### src/rtl/mem_pe_pkg.sv
// Shared defaults and FSM encoding for the Mem_PE round-robin access controller.
package mem_pe_pkg;

    localparam int WORDSIZE_DEF = 16;
    localparam int MEMSIZE_DEF  = 3;

    typedef enum logic [1:0] {
        IDLE   = 2'd0,
        ACCESS = 2'd1,
        RESP   = 2'd2
    } state_e;

    // Index width for a requester number, never narrower than one bit.
    function automatic int idx_width(input int n);
        return (n > 1) ? $clog2(n) : 1;
    endfunction

endpackage

### src/rtl/mem_pe_arb_rr_arbiter.sv
// Combinational round-robin picker: first asserted request at or above ptr_i, wrapping.
module rr_arbiter
    import mem_pe_pkg::*;
#(
    parameter int NREQ = 4,
    parameter int IW   = idx_width(NREQ)
) (
    input  logic [NREQ-1:0] req_i,
    input  logic [IW-1:0]   ptr_i,
    output logic [NREQ-1:0] gnt_o,
    output logic [IW-1:0]   gnt_idx_o,
    output logic            valid_o
);

    always_comb begin
        gnt_o     = '0;
        gnt_idx_o = '0;
        valid_o   = 1'b0;
        for (int off = 0; off < NREQ; off++) begin
            if (!valid_o && req_i[(int'(ptr_i) + off) % NREQ]) begin
                valid_o   = 1'b1;
                gnt_o[(int'(ptr_i) + off) % NREQ] = 1'b1;
                gnt_idx_o = IW'((int'(ptr_i) + off) % NREQ);
            end
        end
    end

endmodule

### src/rtl/mem_pe_arb.sv
// Shares the single-port Mem_PE word memory between NREQ requesters, one
// transaction per two cycles, granting in round-robin order.
module mem_pe_arb
    import mem_pe_pkg::*;
#(
    parameter int NREQ     = 4,
    parameter int WORDSIZE = WORDSIZE_DEF,
    parameter int MEMSIZE  = MEMSIZE_DEF
) (
    input  logic                     clk,
    input  logic                     rst_n,
    input  logic [NREQ-1:0]          req,
    input  logic [NREQ-1:0]          req_we,
    input  logic [NREQ*MEMSIZE-1:0]  req_addr,
    input  logic [NREQ*WORDSIZE-1:0] req_wdata,
    output logic [NREQ-1:0]          ack,
    output logic [WORDSIZE-1:0]      rdata,
    output logic                     busy,
    output logic                     mem_en,
    output logic                     mem_we,
    output logic [MEMSIZE-1:0]       mem_addr,
    output logic [WORDSIZE-1:0]      mem_wdata,
    input  logic [WORDSIZE-1:0]      mem_rdata
);

    localparam int IW = idx_width(NREQ);

    state_e              state_q, state_d;
    logic [IW-1:0]       rr_ptr_q, rr_ptr_d;
    logic [IW-1:0]       win_id_q, win_id_d;
    logic                op_q, op_d;
    logic [MEMSIZE-1:0]  addr_q, addr_d;
    logic [WORDSIZE-1:0] wdata_q, wdata_d;

    logic [NREQ-1:0]     win_oh;
    logic [NREQ-1:0]     req_elig;
    logic [NREQ-1:0]     gnt_oh;
    logic [IW-1:0]       gnt_idx;
    logic                gnt_valid;
    logic                grant;

    always_comb begin
        win_oh           = '0;
        win_oh[win_id_q] = 1'b1;
    end

    // The requester being acknowledged is masked so it cannot be served twice.
    assign req_elig = (state_q == RESP) ? (req & ~win_oh) : req;

    rr_arbiter #(
        .NREQ (NREQ),
        .IW   (IW)
    ) u_arb (
        .req_i     (req_elig),
        .ptr_i     (rr_ptr_q),
        .gnt_o     (gnt_oh),
        .gnt_idx_o (gnt_idx),
        .valid_o   (gnt_valid)
    );

    assign grant = gnt_valid && (state_q != ACCESS);

    always_comb begin
        state_d  = state_q;
        rr_ptr_d = rr_ptr_q;
        win_id_d = win_id_q;
        op_d     = op_q;
        addr_d   = addr_q;
        wdata_d  = wdata_q;
        case (state_q)
            IDLE, RESP: state_d = grant ? ACCESS : IDLE;
            ACCESS:     state_d = RESP;
            default:    state_d = IDLE;
        endcase
        if (grant) begin
            win_id_d = gnt_idx;
            rr_ptr_d = (int'(gnt_idx) == NREQ - 1) ? '0 : gnt_idx + 1'b1;
            op_d     = |(req_we & gnt_oh);
            addr_d   = '0;
            wdata_d  = '0;
            for (int i = 0; i < NREQ; i++) begin
                if (gnt_oh[i]) begin
                    addr_d  = addr_d  | req_addr[i*MEMSIZE +: MEMSIZE];
                    wdata_d = wdata_d | req_wdata[i*WORDSIZE +: WORDSIZE];
                end
            end
        end
    end

    always_ff @(posedge clk or negedge rst_n) begin
        if (!rst_n) begin
            state_q  <= IDLE;
            rr_ptr_q <= '0;
            win_id_q <= '0;
            op_q     <= 1'b0;
            addr_q   <= '0;
            wdata_q  <= '0;
        end else begin
            state_q  <= state_d;
            rr_ptr_q <= rr_ptr_d;
            win_id_q <= win_id_d;
            op_q     <= op_d;
            addr_q   <= addr_d;
            wdata_q  <= wdata_d;
        end
    end

    assign busy      = (state_q != IDLE);
    assign mem_en    = (state_q == ACCESS);
    assign mem_we    = mem_en & op_q;
    assign mem_addr  = addr_q;
    assign mem_wdata = wdata_q;
    assign ack       = (state_q == RESP) ? win_oh : '0;
    assign rdata     = (state_q == RESP && !op_q) ? mem_rdata : '0;

endmodule
### config.mk
export PLATFORM = asap7
export DESIGN_NAME = mem_pe_arb
export DESIGN_NICKNAME = d
export VERILOG_FILES = /design/src/rtl/mem_pe_pkg.sv /design/src/rtl/mem_pe_arb_rr_arbiter.sv /design/src/rtl/mem_pe_arb.sv
export SDC_FILE = /design/constraint.sdc
export NUM_CORES = 1
export LEC_CHECK = 0
export ABC_AREA = 1
export ABC_CLOCK_PERIOD_IN_PS = 320
export BUFFER_PORTS_ARGS = -buffer_cell BUFx4_ASAP7_75t_R
export CORE_AREA = 1 1 8.8 16.6
export CORNER = TC
export CTS_CLUSTER_DIAMETER = 25
export DETAILED_ROUTE_END_ITERATION = 16
export DIE_AREA = 0 0 9.8 17.6
export PLACE_DENSITY = 0.7
export SYNTH_ARGS = -nofsm -noshare
export SYNTH_HDL_FRONTEND = slang
export SYNTH_SLANG_ARGS = --single-unit
### constraint.sdc
# times in ps, capacitances in fF
create_clock -name clk -period 320 [get_ports clk]
set_clock_uncertainty 5 [all_clocks]
set_input_delay 16 -clock clk [delete_from_list [all_inputs] [get_ports clk]]
set_output_delay 16 -clock clk [all_outputs]
set_load 5 [all_outputs]
==> impl_metrics.csv, run 1 <==
group,metric,value,unit
synth,yosysTopAreaCell,"AOI21x1",
die,die_h,17.6,µm
drt,drtIter0Drc,32,
clock_network,cts_buffers,3,
layout,layoutNonFillerInstCount,803,
sta,rsz0062_at_grt,"yes",
clock_network,clk_latency,55,ps
status,status,"complete, but fails checks",
die,die_w,9.80,µm
critical_path,cp.arrival,417,ps
worst_hold_path,hold_start,"req_addr[0]",
sta,final.min_clock_period,384,ps
synth,synth.cell_area,46.7,µm²
layout,n_antenna_cell,0,
sta,slew_violations,0,
grt,grt_use_total,0.0988,
clock_network,cts_tree,"built",
drt,wl_per_cell,1.71,µm
critical_path,cp_max_fo,14,
clock_network,htree_levels,1,
grt,grt_pass1_vias,4776,
synth,postSynthAreaPerCell,0.113,µm²
synth,synth_area_leaders,"AOI21x1, DFFASRHQNx1, INVx1, NOR3x1, AND2x2",
critical_path,crit_chain,"INVx2, NAND2x2, OAI21x1, NAND2x1, AND3x1, NOR2x1, INVx2, NAND3x2, BUFx12f, AOI21x1, NOR3x1, AOI21x1",
layout,area_growth_syn_to_layout,64.2,%
die,core_area,119,µm²
drt,drcViolationCount,0,
drt,vias,4525,
clock_network,clock_path_buffers,2,
grt,grt_overflow,0,
clock_network,clock-sinks,26,
worst_hold_path,holdPathStages,5,
sta,tightest_slew,130,ps
die,rows,57,
clock_network,path_clk_slew,28,ps
placed_design,place_congestion,0.564,
power,power,1.87,mW
sta,finalWorstSetupSlack,-63.8,ps
grt,grt_pass1_wl,2180,µm
die,io_pins,144,
critical_path,timing.rr.end,"mem_wdata[1]",
power,powerDensity,24400,mW/mm²
placed_design,port-buffer-count,143,
synth,ys_async_sr_fraction,1.00,
sta,finalSetupTns,-1436,ps
sta,relSlewSlack,0.595,
die,die_area,172,µm²
synth,yosysTopAreaCellShare,0.285,
drt,firstDrtPassIters,4,
worst_hold_path,min_path_type,"input pin to register",
sta,setup-violations-final,25,
critical_path,setup.worst_path.end_class,"register",
sta,finalHoldViolCount,0,
status,violations,"negative setup slack",
flow_run,cap_violations,0,
synth,yosysSeqAreaShare,0.211,
critical_path,start_kind,"register",
placed_design,hpwl,1100,µm
critical_path,critPathMaxStageDelay,80,ps
critical_path,reg2reg_from,"state_q[1]",
power,p_leak,70.4,nW
drt,antenna_left,0,
critical_path,cp-startpoint,"state_q[1]",
sta,holdWs,0.814,ps
synth,yosys_warnings,1,
critical_path,worst-r2r-setup-slack,-64,ps
synth,synth_cell_types,26,
layout,drive_gt1_frac,0.485,
drt,viasPerCell,5.64,
placed_design,dp.cells,714,
sta,post-route-period-util,1.20,
grt,grt_max_degree,27,
synth,ys_ff_latch,26,
synth,synthFlopType,"DFFASRHQNx1",
synth,synthCells,412,
critical_path,cp_data_required_time,353,ps
critical_path,critPathSlowestCell,"DFFASRHQNx1",
critical_path,reg2reg_depth,12,
power,ir_drop,7.10,mV
drt,routed_wirelength,1370,µm
layout,fin_nets,792,
clock_network,root_buffer,"BUFx4",
critical_path,crit_type,"register to register",
sta,max_freq,2.61,GHz
critical_path,cp-endpoint,"mem_wdata[1]",
die,start_util,0.393,
-- synthesized netlist by cell type (4+ instances only) --
| cell type | instances |
|---|---|
| OAI21x1 | 15 |
| DFFASRHQNx1 | 26 |
| INVx2 | 8 |
| AOI21x1 | 114 |
| BUFx3 | 10 |
| NAND2x1 | 17 |
| AND3x1 | 22 |
| AND2x2 | 22 |
| NOR2x1 | 20 |
| NOR3x1 | 24 |
| BUFx2 | 4 |
| BUFx6f | 12 |
| NAND2x2 | 6 |
| INVx1 | 91 |
-- layout make-up --
type                    count  area (µm²)
fillers                   657        42.2
tie cells                  26        1.14
clock buffers               4       0.481
inverters                  99        4.46
well taps                 114        3.32
repair buffers            277        27.6
flip-flops and latches     26        9.86
multi-input cells         257        29.9
-- layout by cell type (no fill, tap or decap), types with 2 or more instances in the layout --
master and instances:
BUFx2 64, NOR3x1 24, BUFx12f 5, BUFx4 146, NOR2x1 16, NAND2x2 8
BUFx6f 20, AND2x2 22, AOI21x1 114, AO21x1 2, INVx1 90, AND3x1 22
DFFASRHQNx1 26, OR3x1 3, NAND3x2 3, NOR2x2 6, OAI21x1 15, NAND2x1 15
TIEHIx1 26, BUFx3 43, INVx2 9
-- routing by layer --
| metal | vias to the layer above | wire length [µm] | GRT usage |
|---|---|---|---|
| M1 | 1822 | - | - |
| M2 | 2339 | 374 | 0.161 |
| M3 | 256 | 827 | 0.256 |
| M4 | 108 | 75 | 0.0126 |
| M5 | 0 | 96 | 0.0411 |
| M6 | 0 | 0 | 0 |
| M7 | - | 0 | 0 |
-- repair_timing --
item,in CTS,in global routing
hold buffers,61,3
setup buffers,10,5
endpoints found under the setup margin,25,25
cloned,4,3
pin swaps,6,9
gates resized for setup,18,9
endpoints found under the hold margin,46,2
-- worst max-delay path: cells and delay by family, from the launching register on --
family,cells,cell delay [ps]
flip-flops,1,80
buffers and inverters,3,69
AND/OR/NAND/NOR,6,145
AO/OA/AOI/OAI,3,56
-- registers in the layout, summed over array words and instances, names as in the netlist --
register and count:
state_q 2, win_id_q 2, mem_addr 3, op_q 1, rr_ptr_q 2, mem_wdata 16
-- worst min-delay path by stage --
stage / endpoint / slack (ps)
5_1_grt: mem_wdata[3] / 0.3
4_1_cts: mem_addr[0] / 0.2
3_3_place_gp: mem_addr[1] / 25
2_1_floorplan: mem_addr[0] / -10
6_report: mem_addr[0] / 0.8
3_5_place_dp: mem_addr[1] / 26
-- cells by family after synthesis --
group | count (synthesis) | share of synthesized area
flops | 26 | 0.211
other cells | 1 | 0.000936
simple gates | 122 | 0.286
compound gates | 135 | 0.337
buf+inv | 128 | 0.165
-- stage by stage --
stage / utilization / instance area, µm² / setup slack [ps]
6_report: 0.645 / 76.7 / -63.8
5_1_grt: 0.645 / 76.7 / -72.9
4_1_cts: 0.634 / 75.4 / -60.2
3_5_place_dp: 0.571 / 67.8 / -75.6
3_3_place_gp: 0.571 / 67.8 / -63.7
2_1_floorplan: - / 48.0 / -47.6
-- power breakdown --
group          switching [mW]  internal [mW]  leakage (nW)
Clock                  0.0301         0.0276         0.597
Combinational           0.866          0.727          65.3
Sequential             0.0372          0.182          4.56
Power figures use the tool's default switching activity.
==> inputs of run 2 (changes only) <==
ABC_AREA = default   (was 1)
CORE_AREA = 1 1 7.8 14.7   (was 1 1 8.8 16.6)
DIE_AREA = 0 0 8.8 15.7   (was 0 0 9.8 17.6)
PLACE_DENSITY = 0.74   (was 0.7)
RECOVER_POWER = 100   (was default)
==> run 2 against run 1 <==
Against the previous run: the flow now finishes without violations; synthesized area shrank 23%; via count down 15%; utilization up 2.8 points; count of clock-buffer cells in the layout decreased by 1; total power fell by 46%; maximum frequency up 22%; largest power group unchanged; combinational power fell by 53%; setup slack gained 68 ps; cell count down 24%; global-route usage increased by 0.91 points; flip-flop and latch count stayed put; largest cell class is now buffers; sequential power is 2% higher.
==> impl_metrics.csv, run 2 <==
group,metric,value,unit
drt,drtIter0Drc,69,
sta,finalSetupTns,0,ps
synth,postSynthAreaPerCell,0.142,µm²
critical_path,setup.worst_path.end_class,"register",
layout,final_cell_mix,"BUFx4, BUFx2, INVx1",
power,power,1.01,mW
grt,grt_use_total,0.108,
synth,yosysTopAreaCellShare,0.275,
synth,synth_compound_area_frac,0.452,
worst_hold_path,holdPathStages,4,
sta,final.min_clock_period,316,ps
drt,antenna_left,0,
grt,grt_pass1_wl,1910,µm
layout,largest_reg_flops,16,
status,status,"finished clean",
layout,final_common_cell,"BUFx4",
flow_run,cap_violations,0,
die,io_pins,144,
grt,grt_max_degree,31,
die,die_w,8.80,µm
synth,ys_top_cells_by_count,"INVx1, DFFASRHQNx1, AND3x1",
critical_path,crit_type,"register to register",
layout,n_antenna_cell,0,
worst_hold_path,min_path_type,"input pin to register",
power,ir_drop,4.94,mV
placed_design,place_congestion,0.550,
die,die_area,138,µm²
synth,ys_ff_latch,26,
synth,synth.cell_area,35.8,µm²
clock_network,root_buffer,"BUFx4",
sta,rsz0062_at_grt,"yes",
sta,max_freq,3.17,GHz
clock_network,clock_path_buffers,2,
power,p_leak,50.2,nW
drt,vias,3847,
die,core_area,91.1,µm²
sta,relSlewSlack,0.596,
grt,grt_pass1_vias,3848,
placed_design,port-buffer-count,143,
synth,synthFlopType,"DFFASRHQNx1",
sta,post-route-period-util,0.986,
critical_path,cp.arrival,347,ps
die,die_h,15.7,µm
synth,synth_area_leaders,"DFFASRHQNx1, AOI221x1, AOI211x1, AOI22x1, AO32x1",
clock_network,cts_buffers,3,
synth,synthCells,253,
synth,yosysMostFrequentCell,"INVx1",
synth,synth-adder-area-share,0,
critical_path,start_kind,"register",
placed_design,hpwl,913,µm
die,rows,50,
synth,yosysSeqAreaShare,0.275,
sta,finalHoldViolCount,0,
drt,drcViolationCount,0,
synth,synth-simple-area-share,0.154,
synth,ys_async_sr_fraction,1.00,
synth,synth_xor_area_frac,0,
synth,synth_comb_area_leader,"compound AO/OA/AOI/OAI gates",
clock_network,path_clk_slew,27,ps
placed_design,place_area,54.5,µm²
clock_network,clk_latency,55,ps
critical_path,reg2reg_depth,7,
synth,yosys_warnings,1,
clock_network,cts_tree,"built",
critical_path,cp_data_required_time,352,ps
synth,synth_cell_types,34,
clock_network,htree_levels,1,
critical_path,cp_max_fo,7,
sta,setup-violations-final,0,
drt,routed_wirelength,1230,µm
layout,area_growth_syn_to_layout,71.2,%
drt,viasPerCell,6.33,
synth,yosysTopAreaCell,"DFFASRHQNx1",
layout,drive_gt1_frac,0.577,
layout,fillers,445,
power,powerDensity,16400,mW/mm²
sta,tightest_slew,129,ps
clock_network,clock-sinks,26,
grt,grt_overflow,0,
layout,multi_input_comb_area,21.8,µm²
layout,fin_area,61.3,µm²
layout,regArea,9.86,µm²
layout,fin_nets,612,
sta,slew_violations,0,
die,start_util,0.393,
drt,wl_per_cell,2.02,µm
drt,firstDrtPassIters,4,
run 2: cell types whose count changed after synthesis, sizes merged, moves of 21 or more:
cell / delta
AO32: +21
NOR3: -25
AOI21: -110
INV: -68
run 2: kinds of logic (layout without fill, tap and decap cells):
kind of cell,Yosys count,count (layout)
flops,26,26
other cells,1,26
simple gates,62,62
buf+inv,57,287
compound gates,107,107
run 2: layout make-up:
type	count	share of cell area
Multi-Input combinational cell	169	0.355
Clock buffer	3	0.00499
Inverter	31	0.0238
Tie cell	26	0.0185
Tap cell	100	0.0476
Sequential cell	26	0.161
Timing Repair Buffer	253	0.390
run 2: report_power, final:
| part | total, mW | internal [mW] | switching (mW) | leakage (nW) |
|---|---|---|---|---|
| Clock | 0.0461 | 0.0173 | 0.0289 | 0.358 |
| Sequential | 0.223 | 0.177 | 0.0460 | 4.67 |
| Combinational | 0.740 | 0.337 | 0.403 | 45.2 |
run 2: final timing paths:
kind	startpoint	to	slack (ps)
worst max-delay path	win_id_q[0]	mem_wdata[6]	4
worst min-delay path	req_addr[2]	mem_addr[2]	2
worst max register to register	win_id_q[0]	mem_wdata[6]	4
worst min register to register	mem_wdata[5]	mem_wdata[5]	52
max in group asynchronous	rst_n	mem_wdata[8]	270
min in group asynchronous	rst_n	mem_addr[0]	5
run 2: per-stage QoR:
| stage | util | instances | worst slack (ps) | hold WS (ps) |
|---|---|---|---|---|
| after floorplan | - | 278 | 1.08 | -10.2 |
| after global placement | 0.599 | 519 | 7.29 | 25.3 |
| after detailed placement | 0.599 | 519 | 3.53 | 25.5 |
| after CTS | 0.669 | 606 | 5.35 | 2.50 |
| after global routing | 0.673 | 608 | -5.90 | 1.52 |
| final | 0.673 | 608 | 4.42 | 2.31 |
run 2: timing repair:
item                       4_1_cts  5_1_grt
gates cloned                     0        1
setup buffers                    0        1
hold buffers                    84        0
resized for setup                1        4
pin swaps                        0       34
hold endpoints to repair        47        0
setup endpoints to repair       16       21
run 2: critical path, stage by stage (launching register included):
cell         delay (ps)
DFFASRHQNx1          64
BUFx3                26
OR4x2                61
AO22x2               38
AOI211x1             28
BUFx3                35
AOI211x1             21
AOI22x1              18
run 2: per-layer routing:
metal / part of all wire / track usage / up-vias / routed length (µm)
M4: 0.12 / 0.0282 / 79 / 147
M3: 0.52 / 0.244 / 357 / 643
M2: 0.30 / 0.210 / 1954 / 372
M1: - / - / 1457 / -
M5: 0.051 / 0.0374 / 0 / 62
M7: 0 / 0 / - / 0
M6: 0 / 0 / 0 / 0
